--- config.mk ---
export PLATFORM = ihp-sg13g2
export DESIGN_NAME = wash_program_controller
export DESIGN_NICKNAME = d
export VERILOG_FILES = /design/src/rtl/wash_program_controller.sv
export SDC_FILE = /design/constraint.sdc
export NUM_CORES = 1
export LEC_CHECK = 0
export ABC_AREA = 1
export BUFFER_PORTS_ARGS = -buffer_cell sg13g2_buf_1
export CAP_MARGIN = 10
export CORE_MARGIN = 25
export CORE_UTILIZATION = 40
export CTS_CLUSTER_SIZE = 7
export DETAILED_ROUTE_END_ITERATION = 7
export SLEW_MARGIN = 15
export SYNTH_ARGS = -nofsm -noshare
export SYNTH_HDL_FRONTEND = slang
export SYNTH_SLANG_ARGS = --single-unit
--- constraint.sdc ---
create_clock -name clock -period 2.2 [get_ports clock]
set_input_delay 0.11 -clock clock [delete_from_list [all_inputs] [get_ports clock]]
set_output_delay 0.11 -clock clock [all_outputs]
set_load 0.01 [all_outputs]
--- src/rtl/wash_program_controller.sv ---
`default_nettype none
// ============================================================================
// wash_program_controller: wash/rinse/spin program sequencer with fill and
// drain timeouts, pause and fault recovery.  Rev 1.0
// ============================================================================
module wash_program_controller #(
  parameter int AGITATE_CYCLES = 100,
  parameter int SPIN_CYCLES    = 60,
  parameter int FILL_TIMEOUT   = 200,
  parameter int DRAIN_TIMEOUT  = 200
) (
  input  logic       clock,
  input  logic       reset_n,
  input  logic       start,
  input  logic       pause,
  input  logic       full,
  input  logic       empty,
  input  logic [1:0] rinse_count,
  output logic       valve,
  output logic       drain,
  output logic       shake_mode,
  output logic       turn_mode,
  output logic       busy,
  output logic       done,
  output logic       fault,
  output logic [2:0] phase
);

  typedef enum logic [2:0] {
    IDLE    = 3'd0,
    FILL    = 3'd1,
    AGITATE = 3'd2,
    DRAIN   = 3'd3,
    SPIN    = 3'd4,
    DONE    = 3'd5,
    FAULT   = 3'd6
  } state_t;

  localparam logic [15:0] AGITATE_LAST = 16'(AGITATE_CYCLES - 1);
  localparam logic [15:0] SPIN_LAST    = 16'(SPIN_CYCLES - 1);
  localparam logic [15:0] FILL_LAST    = 16'(FILL_TIMEOUT - 1);
  localparam logic [15:0] DRAIN_LAST   = 16'(DRAIN_TIMEOUT - 1);

  state_t      state;
  state_t      state_nxt;
  logic [15:0] timer;
  logic [1:0]  rinse_left;
  logic        active;
  logic        hold;

  always_comb begin
    state_nxt = state;
    active    = (state == FILL) || (state == AGITATE) ||
                (state == DRAIN) || (state == SPIN);
    hold      = active && pause;
    // A paused phase evaluates neither sensors nor timeouts.
    if (!hold) begin
      case (state)
        IDLE:    if (start) state_nxt = FILL;
        FILL:    if (full) state_nxt = AGITATE;
                 else if (timer == FILL_LAST) state_nxt = FAULT;
        AGITATE: if (timer == AGITATE_LAST) state_nxt = DRAIN;
        DRAIN:   if (empty) state_nxt = (rinse_left != 2'd0) ? FILL : SPIN;
                 else if (timer == DRAIN_LAST) state_nxt = FAULT;
        SPIN:    if (timer == SPIN_LAST) state_nxt = DONE;
        DONE:    state_nxt = IDLE;
        FAULT:   if (start) state_nxt = IDLE;
        default: state_nxt = IDLE;
      endcase
    end
  end

  always_ff @(posedge clock or negedge reset_n) begin
    if (!reset_n) begin
      state      <= IDLE;
      timer      <= 16'd0;
      rinse_left <= 2'd0;
      valve      <= 1'b0;
      drain      <= 1'b0;
      shake_mode <= 1'b0;
      turn_mode  <= 1'b0;
      busy       <= 1'b0;
      done       <= 1'b0;
      fault      <= 1'b0;
      phase      <= 3'd0;
    end else begin
      state <= state_nxt;
      phase <= state_nxt;

      if (state_nxt != state)
        timer <= 16'd0;
      else if (active && !pause && timer != 16'hFFFF)
        timer <= timer + 16'd1;

      case (state)
        IDLE:    if (start) rinse_left <= rinse_count;
        DRAIN:   if (!pause && empty && rinse_left != 2'd0)
                   rinse_left <= rinse_left - 2'd1;
        FAULT:   if (start) rinse_left <= 2'd0;
        default: ;
      endcase

      // Outputs follow the next state so they change on the same edge.
      valve      <= (state_nxt == FILL) && !hold;
      shake_mode <= (state_nxt == AGITATE) && !hold;
      turn_mode  <= (state_nxt == SPIN) && !hold;
      drain      <= (((state_nxt == DRAIN) || (state_nxt == SPIN)) && !hold) ||
                    (state_nxt == FAULT);
      busy       <= (state_nxt == FILL) || (state_nxt == AGITATE) ||
                    (state_nxt == DRAIN) || (state_nxt == SPIN);
      done       <= (state_nxt == DONE);
      fault      <= (state_nxt == FAULT);
    end
  end

endmodule
`default_nettype wire
--- ihp-sg13g2_excerpts/config.mk ---
# Some lines of ihp-sg13g2/config.mk
# A value set with ?= is a default, which the design's own settings replace.
export DONT_USE_CELLS += \
sg13g2_lgcp_1 \
sg13g2_sighold \
sg13g2_slgcp_1 \
sg13g2_dfrbp_2
export IO_PLACER_V ?= Metal2
export IO_PLACER_H ?= Metal3
export MIN_ROUTING_LAYER    ?= Metal2
export MAX_ROUTING_LAYER    ?= Metal5
--- ihp-sg13g2_excerpts/tech.lef ---
# Some lines of ihp-sg13g2/lef/sg13g2_tech.lef
LAYER Metal1
  TYPE ROUTING ;
  DIRECTION HORIZONTAL ;
  PITCH 0.42 ;
  WIDTH 0.16 ;
END Metal1
LAYER Metal2
  TYPE ROUTING ;
  DIRECTION VERTICAL ;
  PITCH 0.48 ;
  WIDTH 0.20 ;
END Metal2
LAYER Metal3
  TYPE ROUTING ;
  DIRECTION HORIZONTAL ;
  PITCH 0.42 ;
  WIDTH 0.20 ;
END Metal3
LAYER Metal4
  TYPE ROUTING ;
  DIRECTION VERTICAL ;
  PITCH 0.48 ;
  WIDTH 0.20 ;
END Metal4
LAYER Metal5
  TYPE ROUTING ;
  DIRECTION HORIZONTAL ;
  PITCH 0.42 ;
  WIDTH 0.20 ;
END Metal5
# Some lines of ihp-sg13g2/lef/sg13g2_stdcell.lef
SITE CoreSite
  CLASS CORE ;
  SIZE 0.48 BY 3.78 ;
END CoreSite
--- ihp-sg13g2_excerpts/setRC.tcl ---
# Some lines of ihp-sg13g2/setRC.tcl
# Resistance in kohm and capacitance in pF, per um of wire. Final timing uses extracted values instead.
set_layer_rc -layer Metal2 -resistance 2.53519E-03 -capacitance 1.69121E-04
set_layer_rc -layer Metal3 -resistance 1.54329E-03 -capacitance 1.82832E-04
set_layer_rc -layer Metal4 -resistance 6.31424E-04 -capacitance 1.66454E-04
set_layer_rc -layer Metal5 -resistance 6.84051E-04 -capacitance 8.57431E-05
set_wire_rc -signal -resistance 2.07259E-03 -capacitance 1.73072E-04
set_wire_rc -clock -resistance 2.48603E-03 -capacitance 1.44812E-04
--- ihp-sg13g2_excerpts/cells.lib ---
/* An excerpt, not the whole library; the values are those that the flow read. Cells: for some kinds
   of gate, the type with the most total area after synthesis of run 1. It also covers part of the
   worst setup path after layout of run 1. Delay tables are given for some arcs of that path, cut to
   the rows and columns near its slews and loads. The other tables are samples, cut to their first
   index points. Other cells, attributes and tables are omitted. */
/* ihp-sg13g2/lib/sg13g2_stdcell_typ_1p20V_25C.lib */
library (sg13g2_stdcell_typ_1p20V_25C) {
  delay_model : table_lookup;
  capacitive_load_unit (1,pf);
  leakage_power_unit : "1pW";
  time_unit : "1ns";
  voltage_unit : "1V";
  input_threshold_pct_fall : 50;
  input_threshold_pct_rise : 50;
  nom_temperature : 25;
  nom_voltage : 1.2;
  output_threshold_pct_fall : 50;
  output_threshold_pct_rise : 50;
  slew_lower_threshold_pct_fall : 20;
  slew_lower_threshold_pct_rise : 20;
  slew_upper_threshold_pct_fall : 80;
  slew_upper_threshold_pct_rise : 80;
  operating_conditions (sg13g2_stdcell_typ_1p20V_25C) {
    process : 1;
    temperature : 25;
    voltage : 1.2;
  }
  lu_table_template (TIMING_DELAY_7x7ds1) {
    variable_1 : input_net_transition;
    variable_2 : total_output_net_capacitance;
  }
  power_lut_template (passive_POWER_7x1ds1) {
    variable_1 : input_transition_time;
  }
  cell (sg13g2_a21oi_2) {
    area : 14.5152;
    pin (Y) {
      direction : "output";
      function : "!((A1*A2)+B1)";
      max_capacitance : 0.6;
      timing () {
        related_pin : "A2";
        timing_sense : negative_unate;
        timing_type : combinational;
        cell_rise (TIMING_DELAY_7x7ds1) {
          index_1 ("0.0966, 0.174");
          index_2 ("0.001, 0.0468");
          values ( \
            "0.0785486, 0.218856", \
            "0.0945351, 0.246691" \
          );
        }
      }
    }
    pin (A1) {
      direction : "input";
      capacitance : 0.00581304;
    }
    pin (A2) {
      direction : "input";
      capacitance : 0.00608028;
    }
    pin (B1) {
      direction : "input";
      capacitance : 0.00564011;
    }
  }
  cell (sg13g2_buf_1) {
    area : 7.2576;
    pin (X) {
      direction : "output";
      function : "A";
      max_capacitance : 0.3;
      timing () {
        related_pin : "A";
        timing_sense : positive_unate;
        timing_type : combinational;
        cell_rise (TIMING_DELAY_7x7ds1) {
          index_1 ("0.174, 0.3294, 0.6408, 1.263");
          index_2 ("0.0234, 0.039");
          values ( \
            "0.170779, 0.214343", \
            "0.202704, 0.246186", \
            "0.249008, 0.292117", \
            "0.315172, 0.358203" \
          );
        }
      }
    }
    pin (A) {
      direction : "input";
      capacitance : 0.00226339;
    }
  }
  cell (sg13g2_dfrbpq_1) {
    area : 48.9888;
    cell_leakage_power : 510.516;
    pin (Q) {
      direction : "output";
      function : "IQ";
      max_capacitance : 0.3;
      timing () {
        related_pin : "CLK";
        timing_sense : non_unate;
        timing_type : rising_edge;
        cell_fall (TIMING_DELAY_7x7ds1) {
          index_1 ("0.0186, 0.0966");
          index_2 ("0.001, 0.0234, 0.039, 0.0648");
          values ( \
            "0.154285, 0.209118, 0.243731, 0.300859", \
            "0.191894, 0.246853, 0.281603, 0.338701" \
          );
        }
      }
    }
    pin (CLK) {
      direction : "input";
      capacitance : 0.00276968;
      internal_power () {
        rise_power (passive_POWER_7x1ds1) {
          index_1 ("0.0186, 0.0966");
          values ( \
            "0.0110468, 0.0106605" \
          );
        }
      }
    }
    pin (D) {
      direction : "input";
      capacitance : 0.00141962;
    }
    pin (RESET_B) {
      direction : "input";
      capacitance : 0.00508666;
    }
    ff (IQ,IQN) {
      clear : "RESET_B'";
      clocked_on : "CLK";
      next_state : "D";
    }
  }
  cell (sg13g2_inv_1) {
    area : 5.4432;
    cell_leakage_power : 63.0032;
    pin (Y) {
      direction : "output";
      function : "!(A)";
      max_capacitance : 0.3;
    }
    pin (A) {
      direction : "input";
      capacitance : 0.00286745;
    }
  }
  cell (sg13g2_nand2_1) {
    area : 7.2576;
    cell_leakage_power : 81.2456;
    pin (Y) {
      direction : "output";
      function : "!(A*B)";
      max_capacitance : 0.3;
    }
    pin (A) {
      direction : "input";
      capacitance : 0.00288593;
    }
    pin (B) {
      direction : "input";
      capacitance : 0.00297812;
    }
  }
  cell (sg13g2_nand2_2) {
    area : 10.8864;
    pin (Y) {
      direction : "output";
      function : "!(A*B)";
      max_capacitance : 0.6;
      timing () {
        related_pin : "A";
        timing_sense : negative_unate;
        timing_type : combinational;
        cell_fall (TIMING_DELAY_7x7ds1) {
          index_1 ("0.0186, 0.0966");
          index_2 ("0.001, 0.0468");
          values ( \
            "0.027759, 0.128487", \
            "0.0486642, 0.169885" \
          );
        }
      }
    }
    pin (A) {
      direction : "input";
      capacitance : 0.00559162;
    }
    pin (B) {
      direction : "input";
      capacitance : 0.00571313;
    }
  }
  cell (sg13g2_nor2_1) {
    area : 7.2576;
    cell_leakage_power : 82.9235;
    pin (Y) {
      direction : "output";
      function : "!(A+B)";
      max_capacitance : 0.3;
    }
    pin (A) {
      direction : "input";
      capacitance : 0.00304068;
    }
    pin (B) {
      direction : "input";
      capacitance : 0.00291906;
    }
  }
  cell (sg13g2_nor2_2) {
    area : 10.8864;
    pin (Y) {
      direction : "output";
      function : "!(A+B)";
      max_capacitance : 0.3;
      timing () {
        related_pin : "A";
        timing_sense : negative_unate;
        timing_type : combinational;
        cell_fall (TIMING_DELAY_7x7ds1) {
          index_1 ("0.0966, 0.174");
          index_2 ("0.001, 0.0234");
          values ( \
            "0.0488899, 0.091966", \
            "0.0630889, 0.119788" \
          );
        }
      }
    }
    pin (A) {
      direction : "input";
      capacitance : 0.00580332;
    }
    pin (B) {
      direction : "input";
      capacitance : 0.00560432;
    }
  }
  cell (sg13g2_o21ai_1) {
    area : 9.072;
    pin (Y) {
      direction : "output";
      function : "!((A1+A2)*B1)";
      max_capacitance : 0.3;
      timing () {
        related_pin : "A2";
        timing_sense : negative_unate;
        timing_type : combinational;
        cell_rise (TIMING_DELAY_7x7ds1) {
          index_1 ("0.0186, 0.0966");
          index_2 ("0.0234, 0.039");
          values ( \
            "0.216364, 0.323736", \
            "0.251992, 0.359716" \
          );
        }
      }
    }
    pin (A1) {
      direction : "input";
      capacitance : 0.00337155;
    }
    pin (A2) {
      direction : "input";
      capacitance : 0.0033406;
    }
    pin (B1) {
      direction : "input";
      capacitance : 0.00320963;
    }
  }
}
The excerpt's cells in the synthesized netlist of run 1
Cells by type
  dfrbpq_1: number 28, total area 1371.7 um^2
  nand2_1: number 55, total area 399.2 um^2
  nor2_1: number 35, total area 254.0 um^2
  nor2_2: number 16, total area 174.2 um^2
  inv_1: number 25, total area 136.1 um^2
  nand2_2: number 12, total area 130.6 um^2
  o21ai_1: number 8, total area 72.6 um^2
  a21oi_2: number 4, total area 58.1 um^2
  types not in the excerpt (17): number 50, total area 553.4 um^2
  all cells: number 233, total area 3149.8 um^2

Cell delays on the worst setup path of the routed design of run 1
Loads are pin plus wire capacitance. Wire resistance can move a delay away from a plain table lookup.
Start of the path
  kind: register to register
  clock arrival at the launching flip-flop: 0.1888 ns
Arcs
  dfrbpq_1: arc CLK->Q, transitions rise->fall, wire delay to the input 0.0000 ns, input slew 0.0457 ns, fanout 8, load 0.0346 pF, cell delay 0.2466 ns
  nor2_1: arc A->Y, transitions fall->rise, wire delay to the input 0.0005 ns, input slew 0.1113 ns, fanout 3, load 0.0128 pF, cell delay 0.1426 ns
  nand2_1: arc A->Y, transitions rise->fall, wire delay to the input 0.0001 ns, input slew 0.1270 ns, fanout 3, load 0.0126 pF, cell delay 0.1209 ns
  nand3_1: arc A->Y, transitions fall->rise, wire delay to the input 0.0001 ns, input slew 0.0978 ns, fanout 2, load 0.0100 pF, cell delay 0.0828 ns
  nand2_2: arc A->Y, transitions rise->fall, wire delay to the input 0.0001 ns, input slew 0.0652 ns, fanout 8, load 0.0385 pF, cell delay 0.1322 ns
  a21oi_2: arc A2->Y, transitions fall->rise, wire delay to the input 0.0006 ns, input slew 0.1287 ns, fanout 4, load 0.0177 pF, cell delay 0.1381 ns
  nor2b_1: arc A->Y, transitions rise->fall, wire delay to the input 0.0002 ns, input slew 0.1028 ns, fanout 1, load 0.0037 pF, cell delay 0.0535 ns
  o21ai_1: arc A2->Y, transitions fall->rise, wire delay to the input 0.0000 ns, input slew 0.0344 ns, fanout 6, load 0.0387 pF, cell delay 0.3284 ns
  buf_1: arc A->X, transitions rise->rise, wire delay to the input 0.0005 ns, input slew 0.4013 ns, fanout 5, load 0.0376 pF, cell delay 0.2524 ns
  nor2_2: arc A->Y, transitions rise->fall, wire delay to the input 0.0008 ns, input slew 0.1598 ns, fanout 1, load 0.0029 pF, cell delay 0.0650 ns
At the end point
  data arrival time: 1.7543 ns
  data required time: 2.2820 ns
  slack: 0.5277 ns

==> results.sh, run 1 <==
export IMPL_cts_hold_buf=0
export IMPL_yosysUniqueCellTypes=25
export IMPL_finalSetupViolations=0
export IMPL_start_kind="flop"
export IMPL_fmax_ghz=0.598
export IMPL_cap_violations=0
export IMPL_dpl_cell_area_sq_um=3230
export IMPL_first_iter_violations=96
export IMPL_drt_wirelength_per_cell_um=18.8
export IMPL_hold_depth=3
export IMPL_yosysMostFrequentCell="nand2_1"
export IMPL_dpl_cell_count=253
export IMPL_diodes=0
export IMPL_synthTopCellsByArea="dfrbpq_1 (44%), nand2_1 (13%), nor2_1 (8.1%)"
export IMPL_place_gp_congestion=0.455
export IMPL_cts_tree="done"
export IMPL_numPortBuffers=17
export IMPL_numCtsBuffers=5
export IMPL_ys_flop_type="dfrbpq_1"
export IMPL_p_sw_mw=0.543
export IMPL_rsz0062_at_grt="no"
export IMPL_area_delta_synth_final_pct=4.95
export IMPL_hold_path_class="input pin to flop"
export IMPL_clock_power_share_pct=11.8
export IMPL_cp_arrival_ns=1.75
export IMPL_ff2ff_path_depth=9
export IMPL_cp_max_fo=8
export IMPL_grt_total_usage_pct=3.63
export IMPL_nets=268
export IMPL_dieArea_sq_um=19200
export IMPL_grt_start_max_net_pins=9
export IMPL_postSynthCellCount=233
export IMPL_path_clk_slew_ns=0.05
export IMPL_postCtsSetupBuffers=0
export IMPL_relSlewSlack_pct=84.0
export IMPL_grt_pass1_wl_um=8300
export IMPL_hold_viol=0
export IMPL_wl_um=4850
export IMPL_ir_worst_vdd_uv=7740
export IMPL_p_int_mw=1.07
export IMPL_syn_num_nets=241
export IMPL_crit_required_ns=2.28
export IMPL_dr_pass1_iters=4
export IMPL_vias=1437
export IMPL_tightest_slew_ns=0.401
export IMPL_skew_ns=0.00528
export IMPL_clkSinkCount=28
export IMPL_synthTopCellsByCount="nand2_1 (55), nor2_1 (35), dfrbpq_1 (28), inv_1 (25), nor2_2 (16)"
export IMPL_start_util_pct=41.2
export IMPL_comb_power_share_pct=35.2
export IMPL_cts_resized=0
export IMPL_critPathKind="flop to flop"
export IMPL_grt_pass1_vias=1500
export IMPL_drv_fanout=0
export IMPL_die_x_um=139
export IMPL_drc_errors=0
export IMPL_ios=18
export IMPL_synth_area_sq_um=3150
export IMPL_yosys_warnings=1
export IMPL_switching_share_pct=33.6
export IMPL_slew_violations=0
export IMPL_synth_top_area_share_pct=43.5
export IMPL_yosysSeqAreaShare_pct=43.5
export IMPL_setup_tns_ns=0
export IMPL_ys_ff_latch=28
export IMPL_taps=0
export IMPL_antenna_found_initial=0
export IMPL_clk_latency_ns=0.19
export IMPL_period_needed_ns=1.67
export IMPL_drive_above_1_share_pct=16.7
export IMPL_stdcell_count=258
export IMPL_dp_hpwl_um=3920
export IMPL_seqPwrFrac_pct=53.0
export IMPL_grt_ovfl_total=0
export IMPL_status="complete, no violations"
export IMPL_synth_avg_cell_area_sq_um=13.5
export IMPL_synth_area_leader_cell="dfrbpq_1"
export IMPL_stdcell_area_sq_um=3310
export IMPL_final_antenna_net_count=0
export IMPL_vias_per_cell=5.57
export IMPL_htreeDepth=2
export IMPL_min_period_over_period_pct=76.0
export IMPL_rows=23
export IMPL_root_buffer="buf_4"
export IMPL_cts_max_path_buffers=2
export IMPL_power_leakage_nw=277
export IMPL_cp_end_kind="flop"
export IMPL_final_util_pct=43.3
export IMPL_die_h_um=139
export IMPL_core_area_sq_um=7640
export IMPL_powerDensity_nw_per_um2=488
==> through the flow <==
step	power [mW]	hold WS, ns	worst slack [ns]
2_1_floorplan	1.39	0.207	0.929
3_3_place_gp	1.44	0.278	0.603
3_5_place_dp	1.44	0.290	0.525
4_1_cts	1.63	0.109	0.529
5_1_grt	1.73	0.115	0.365
6_report	1.61	0.121	0.528
==> power groups by stage <==
stage | Sequential, mW | Clock (mW) | Combinational [mW]
finish | 0.855 | 0.191 | 0.569
global route | 0.861 | 0.217 | 0.649
CTS | 0.854 | 0.201 | 0.575
detailed placement | 0.865 | 0 | 0.575
global placement | 0.863 | 0 | 0.573
floorplan | 0.871 | 0 | 0.518
==> cell families after synthesis <==
kind of cell              count (synthesis)  share of synthesized area (%)
and+or+nand+nor                         151                           40.7
AOI/OAI and AO/OA                        21                           7.03
DFF                                      28                           43.5
xor gates and xnor gates                  2                          0.922
buffers and inverters                    31                           7.78
==> layout make-up <==
type                            instances  area (sq um)
Clock buffer                            5          72.6
Fill cell                             506          4330
Inverter                               28           161
Multi-Input combinational cell        174          1530
Sequential cell                        28          1370
Timing Repair Buffer                   23           167
==> routing by layer <==
layer | track usage, % | vias up | wire length, um
Metal1 | - | 797 | -
Metal2 | 9.08 | 622 | 2660
Metal3 | 5.83 | 16 | 2090
Metal4 | 0 | 2 | 86
Metal5 | 0 | - | 13
==> final timing paths <==
check / startpoint / slack (ns) / endpoint
hold / removal: rinse_count[1] / 0.12 / rinse_left[1]
hold reg to reg: rinse_left[1] / 0.30 / rinse_left[1]
setup / recovery: state[1] / 0.53 / timer[10]
min in group asynchronous: reset_n / 0.22 / rinse_left[0]
max in group asynchronous: reset_n / 1.68 / timer[9]
setup reg to reg: state[1] / 0.53 / timer[10]
==> cell usage in the layout (no fill, tap or decap), drive strengths merged, types with 2 or more instances in the layout <==
| cell type | n |
|---|---|
| buf | 28 |
| nand2b | 9 |
| o21ai | 8 |
| nor2b | 4 |
| dfrbpq | 28 |
| nor2 | 51 |
| a21o | 2 |
| xnor2 | 2 |
| nand3 | 13 |
| nor3 | 5 |
| nand2 | 67 |
| inv | 28 |
| a21oi | 10 |
==> worst max-delay path, stage by stage, from the launching register on <==
cell and delay (ns):
dfrbpq_1 0.25, nor2_1 0.14, nand2_1 0.12, nand3_1 0.08, nand2_2 0.13, a21oi_2 0.14
nor2b_1 0.05, o21ai_1 0.33, buf_1 0.25, nor2_2 0.07
==> state kept, by name, indices dropped and copies added (netlist names) <==
signal / count
turn_mode: 1
valve: 1
done: 1
drain: 1
shake_mode: 1
timer: 16
busy: 1
state: 3
fault: 1
rinse_left: 2
(Power assumes the default switching activity.)
==> run 2: changes to the inputs <==
==> constraint.sdc (replaced) <==
create_clock -name clock -period 1.4 [get_ports clock]
set_input_delay 0.07 -clock clock [delete_from_list [all_inputs] [get_ports clock]]
set_output_delay 0.07 -clock clock [all_outputs]
set_load 0.01 [all_outputs]
==> results.sh, run 2 (synthesis results as in run 1) <==
export IMPL_cts_tree="done"
export IMPL_top_regs="timer: 16 flops, state: 3 flops, rinse_left: 2 flops"
export IMPL_drc_errors=0
export IMPL_finalSetupViolations=0
export IMPL_first_iter_violations=83
export IMPL_cap_violations=0
export IMPL_p_int_mw=1.80
export IMPL_dp_hpwl_um=4020
export IMPL_grt_total_usage_pct=3.65
export IMPL_clock_power_share_pct=11.1
export IMPL_use_metal4_pct=0
export IMPL_critPathKind="flop to flop"
export IMPL_fillers=485
export IMPL_htreeDepth=2
export IMPL_p_sw_mw=0.890
export IMPL_start_kind="flop"
export IMPL_vias=1437
export IMPL_die_x_um=139
export IMPL_final_cell_mix="nand2_1 (38), buf_1 (33), nor2_1 (32), nand2_2 (29), inv_1 (25)"
export IMPL_p_total_mw=2.69
export IMPL_regArea_sq_um=1380
export IMPL_largest_reg_flops=16
export IMPL_skew_ns=0.00313
export IMPL_start_util_pct=41.2
export IMPL_core_area_sq_um=7640
export IMPL_powerDensity_nw_per_um2=757
export IMPL_cp_max_fo=6
export IMPL_dpl_cell_area_sq_um=3290
export IMPL_diodes=0
export IMPL_dieArea_sq_um=19200
export IMPL_die_h_um=139
export IMPL_grt_start_max_net_pins=9
export IMPL_drt_wirelength_per_cell_um=18.8
export IMPL_relSlewSlack_pct=90.9
export IMPL_tightest_slew_ns=0.228
export IMPL_cp_end_kind="flop"
export IMPL_numPortBuffers=17
export IMPL_worst_slack_ns=0.0461
export IMPL_grt_pass1_vias=1433
export IMPL_seqPwrFrac_pct=50.0
export IMPL_area_delta_synth_final_pct=12.8
export IMPL_mostFrequentLayoutCell="nand2_1"
export IMPL_drive_above_1_share_pct=27.6
export IMPL_status="complete, no violations"
export IMPL_clk_latency_ns=0.20
export IMPL_switching_share_pct=33.1
export IMPL_ir_worst_vdd_uv=15000
export IMPL_multi_input_comb_area_sq_um=1630
export IMPL_final_antenna_net_count=0
export IMPL_wl_um=5100
export IMPL_fmax_ghz=0.739
export IMPL_vias_per_cell=5.28
export IMPL_antenna_found_initial=0
export IMPL_place_gp_congestion=0.457
export IMPL_drv_fanout=0
export IMPL_period_needed_ns=1.35
export IMPL_power_leakage_nw=265
export IMPL_cts_max_path_buffers=2
export IMPL_min_period_over_period_pct=96.7
export IMPL_pre_cts_slack_ns=0.0554
export IMPL_comb_power_share_pct=38.8
export IMPL_slew_violations=0
export IMPL_rsz0062_at_grt="yes"
export IMPL_cp_arrival_ns=1.44
export IMPL_use_metal2_pct=9.26
export IMPL_nets=282
export IMPL_taps=0
export IMPL_dr_pass1_iters=4
export IMPL_crit_required_ns=1.49
export IMPL_grt_ovfl_total=0
export IMPL_root_buffer="buf_4"
export IMPL_top_register="timer"
export IMPL_hold_viol=0
export IMPL_stdcell_area_sq_um=3550
export IMPL_hold_path_class="input pin to flop"
export IMPL_grt_pass1_wl_um=8130
export IMPL_rows=23
export IMPL_top_usage_layer="Metal2"
export IMPL_ios=18
export IMPL_clkSinkCount=28
export IMPL_grt_metal3_usage_pct=5.74
export IMPL_numCtsBuffers=5
export IMPL_path_clk_slew_ns=0.05
-- run 2: metrics by stage --
stage / TNS [ns] / instances / utilization, % / hold slack, ns
2_1_floorplan: 0 / 233 / - / 0.167
3_3_place_gp: 0 / 260 / 43.1 / 0.281
3_5_place_dp: 0 / 260 / 43.1 / 0.285
4_1_cts: 0 / 265 / 44.0 / 0.0703
5_1_grt: -0.762 / 272 / 46.5 / 0.0764
6_report: 0 / 272 / 46.5 / 0.0810
-- run 2: power by group through the flow --
stage               combinational (mW)  clock, mW  sequential, mW
CTS                              0.941      0.315            1.34
floorplan                        0.814          0            1.37
global route                      1.17      0.350            1.36
detailed placement               0.939          0            1.36
global placement                 0.931          0            1.35
finish                            1.05      0.300            1.35
-- run 2: cell type report --
class / instances / share of cell area [%]
Multi-Input combinational cell: 174 / 45.7
Timing Repair Buffer: 37 / 8.88
Sequential cell: 28 / 38.8
Clock buffer: 5 / 2.04
Inverter: 28 / 4.54
-- run 2: what timing repair did --
item	4_1_cts	5_1_grt
hold buffers	0	0
setup buffers	0	7
setup endpoints to repair	0	19
resized for setup	0	34
-- run 2: worst paths after layout --
check,startpoint,end,cells after the start,slack [ns]
max in group asynchronous,reset_n,timer[10],2,0.91
hold / removal,rinse_count[1],rinse_left[1],3,0.08
setup reg to reg,timer[1],timer[7],12,0.05
min in group asynchronous,reset_n,rinse_left[1],1,0.19
hold reg to reg,rinse_left[1],rinse_left[1],2,0.30
setup / recovery,timer[1],timer[7],12,0.05
-- run 2: critical path, stage by stage, from the launching register on --
cell and delay [ns]:
dfrbpq_2 0.20, nand2_2 0.07, nor2_2 0.09, nand3_1 0.13
nor3_2 0.11, nand3_1 0.15, nor2_2 0.10, a21oi_2 0.10
buf_8 0.10, nand2b_1 0.06, nand2_1 0.07, nand2_2 0.04
nor2_2 0.02
-- run 2: metal layers --
metal,vias up,wire [um]
Metal5,-,0
Metal4,0,63
Metal3,8,2020
Metal2,605,3020
Metal1,824,-
==> run 3: changes to the inputs <==
--- a/config.mk
+++ b/config.mk
@@ -5,7 +5,6 @@
 export SDC_FILE = /design/constraint.sdc
 export NUM_CORES = 1
 export LEC_CHECK = 0
-export ABC_AREA = 1
 export BUFFER_PORTS_ARGS = -buffer_cell sg13g2_buf_1
 export CAP_MARGIN = 10
 export CORE_MARGIN = 25
==> constraint.sdc (replaced) <==
create_clock -name clock -period 1.2 [get_ports clock]
set_input_delay 0.06 -clock clock [delete_from_list [all_inputs] [get_ports clock]]
set_output_delay 0.06 -clock clock [all_outputs]
set_load 0.01 [all_outputs]
==> results.sh, run 3 <==
export IMPL_diodes=0
export IMPL_largest_reg_flops=16
export IMPL_vias=1705
export IMPL_yosys_warnings=1
export IMPL_first_iter_violations=94
export IMPL_antenna_found_initial=0
export IMPL_holdWs_ns=0.0616
export IMPL_postSynthCellCount=198
export IMPL_yosysMostFrequentCell="dfrbpq_1"
export IMPL_rows=22
export IMPL_stdcell_count=307
export IMPL_grt_pass1_vias=1667
export IMPL_vias_per_cell=5.55
export IMPL_core_area_sq_um=7260
export IMPL_comb_power_share_pct=41.9
export IMPL_switching_share_pct=28.4
export IMPL_dieArea_sq_um=19000
export IMPL_crit_slowest_cell="dfrbpq_2"
export IMPL_ios=18
export IMPL_cts_tree="done"
export IMPL_slew_violations=0
export IMPL_root_buffer="buf_4"
export IMPL_hold_viol=0
export IMPL_top_register="timer"
export IMPL_yosysSeqAreaShare_pct=44.5
export IMPL_rsz0062_at_grt="yes"
export IMPL_crit_required_ns=1.27
export IMPL_clkSinkCount=28
export IMPL_ys_ff_latch=28
export IMPL_path_cells="buf_8 > buf_1 > nand3b_1 > nor3_2 > nor3_2 > o21ai_1 > nand4_1 > buf_4 > buf_8 > nor2_1"
export IMPL_start_kind="flop"
export IMPL_place_gp_congestion=0.461
export IMPL_dpl_cell_count=286
export IMPL_violations="negative setup slack"
export IMPL_hold_path_class="input pin to async pin"
export IMPL_cp_arrival_ns=1.36
export IMPL_ys_flop_type="dfrbpq_1"
export IMPL_synth_avg_cell_area_sq_um=15.6
export IMPL_synth_area_leader_cell="dfrbpq_1"
export IMPL_powerDensity_nw_per_um2=780
export IMPL_mostFrequentLayoutCell="buf_1"
export IMPL_synthTopCellsByCount="dfrbpq_1 (28), nor2_1 (24), nand2_1 (15), inv_1 (13), a21oi_1 (11)"
export IMPL_synth_area_sq_um=3080
export IMPL_dr_pass1_iters=4
export IMPL_cp_end_kind="flop"
export IMPL_syn_num_nets=206
export IMPL_dp_hpwl_um=4870
export IMPL_cp_top_family="simple AND/OR/NAND/NOR gates"
export IMPL_tightest_slew_ns=0.222
export IMPL_cp_num_buf_inv=4
export IMPL_finalSetupViolations=21
export IMPL_path_clk_slew_ns=0.06
export IMPL_max_stage_delay_ns=0.21
export IMPL_cts_max_path_buffers=2
export IMPL_wl_um=6420
export IMPL_skew_ns=0.00905
export IMPL_yosysUniqueCellTypes=33
export IMPL_taps=0
export IMPL_clk_latency_ns=0.20
export IMPL_top_regs="timer: 16 flops, state: 3 flops, rinse_left: 2 flops"
export IMPL_die_x_um=138
export IMPL_drv_fanout=0
export IMPL_die_h_um=138
export IMPL_cap_violations=0
export IMPL_grt_ovfl_total=0
export IMPL_seqPwrFrac_pct=47.4
export IMPL_start_util_pct=42.5
export IMPL_period_needed_ns=1.29
export IMPL_p_int_mw=2.32
export IMPL_grt_pass1_wl_um=9890
export IMPL_cp_max_fo=7
export IMPL_ir_worst_vdd_uv=8120
export IMPL_final_cell_mix="buf_1 (95), dfrbpq_1 (24), nor2_1 (14), inv_1 (12), nor2_2 (10)"
export IMPL_grt_start_max_net_pins=9
export IMPL_area_delta_synth_final_pct=34.8
export IMPL_drc_errors=0
export IMPL_min_period_over_period_pct=108
export IMPL_cts_hold_buf=0
export IMPL_clock_power_share_pct=10.7
export IMPL_p_sw_mw=0.923
export IMPL_numCtsBuffers=5
export IMPL_fmax_ghz=0.774
export IMPL_worst_slack_ns=-0.0925
export IMPL_htreeDepth=2
export IMPL_synth_top_area_share_pct=44.5
export IMPL_relSlewSlack_pct=91.1
export IMPL_power_leakage_nw=210
export IMPL_final_antenna_net_count=0
export IMPL_nets=317
export IMPL_grt_total_usage_pct=4.46
export IMPL_status="finished with violations"
export IMPL_synthTopCellsByArea="dfrbpq_1 (44%), nor2_1 (5.6%), xnor2_1 (3.8%)"
export IMPL_drt_wirelength_per_cell_um=20.9
export IMPL_critPathKind="flop to flop"
export IMPL_numPortBuffers=17
export IMPL_drive_above_1_share_pct=22.1
==> run 3: path summary, 6_finish.rpt <==
kind | end | depth (start not counted) | start | slack (ns)
setup / recovery | timer[11] | 10 | state[0] | -0.09
setup reg to reg | timer[11] | 10 | state[0] | -0.09
hold reg to reg | timer[15] | 2 | timer[15] | 0.32
hold / removal | timer[9] | 1 | reset_n | 0.06
max in group asynchronous | valve | 3 | reset_n | 0.68
min in group clock | rinse_left[1] | 3 | rinse_count[1] | 0.08
==> run 3: power groups by stage <==
stage,registers (mW),clock network [mW],logic (mW)
after floorplan,1.56,0,0.615
after global placement,1.54,0,1.02
after detailed placement,1.55,0,1.03
after CTS,1.54,0.353,1.10
after global routing,1.55,0.384,1.48
final,1.54,0.348,1.36
==> run 3: metrics by stage <==
step | setup slack [ns] | instance area (sq um) | utilization, % | setup TNS [ns] | total power, mW
after floorplan | 0.000292 | 3080 | - | 0 | 2.17
after global placement | -0.106 | 3720 | 51.2 | -1.45 | 2.56
after detailed placement | -0.121 | 3720 | 51.2 | -1.57 | 2.58
after CTS | -0.0457 | 3930 | 54.0 | -0.314 | 2.99
after global routing | -0.168 | 4160 | 57.2 | -2.77 | 3.41
final | -0.0925 | 4160 | 57.2 | -1.26 | 3.25
==> run 3: kinds of logic (layout without fill, tap and decap cells) <==
logic type	Yosys count	after routing	synth area share (%)
AOI/OAI and AO/OA	29	29	9.64
xor gates and xnor gates	12	12	5.65
buffers and inverters	19	128	5.53
DFF	28	28	44.5
muxes	2	2	1.18
and+or+nand+nor	108	108	33.5
==> run 3: worst register-to-register path: stages (launching register included) <==
cell      delay [ns]
dfrbpq_2        0.21
buf_8           0.08
buf_1           0.07
nand3b_1        0.12
nor3_2          0.14
nor3_2          0.06
o21ai_1         0.05
nand4_1         0.14
buf_4           0.14
buf_8           0.09
nor2_1          0.06
==> run 3: cell type report <==
type                    count  area (sq um)
fillers                   429          3110
repair buffers            110           924
flip-flops and latches     28          1380
clock buffers               5          72.6
multi-input cells         151          1710
inverters                  13          72.6
==> run 3: per-layer routing <==
| layer | track usage, % | vias up | wire length (um) |
|---|---|---|---|
| Metal5 | 0 | - | 0 |
| Metal4 | 0.282 | 0 | 251 |
| Metal3 | 6.61 | 41 | 2490 |
| Metal2 | 11.5 | 731 | 3680 |
| Metal1 | - | 933 | - |
==> run 3: repair_timing <==
action                     in CTS  in global routing
pin swaps                      12                 24
resized for setup              18                 34
setup endpoints to repair      22                 24
hold endpoints to repair        0                  0
gates cloned                    0                  0
setup buffers                   7                 10
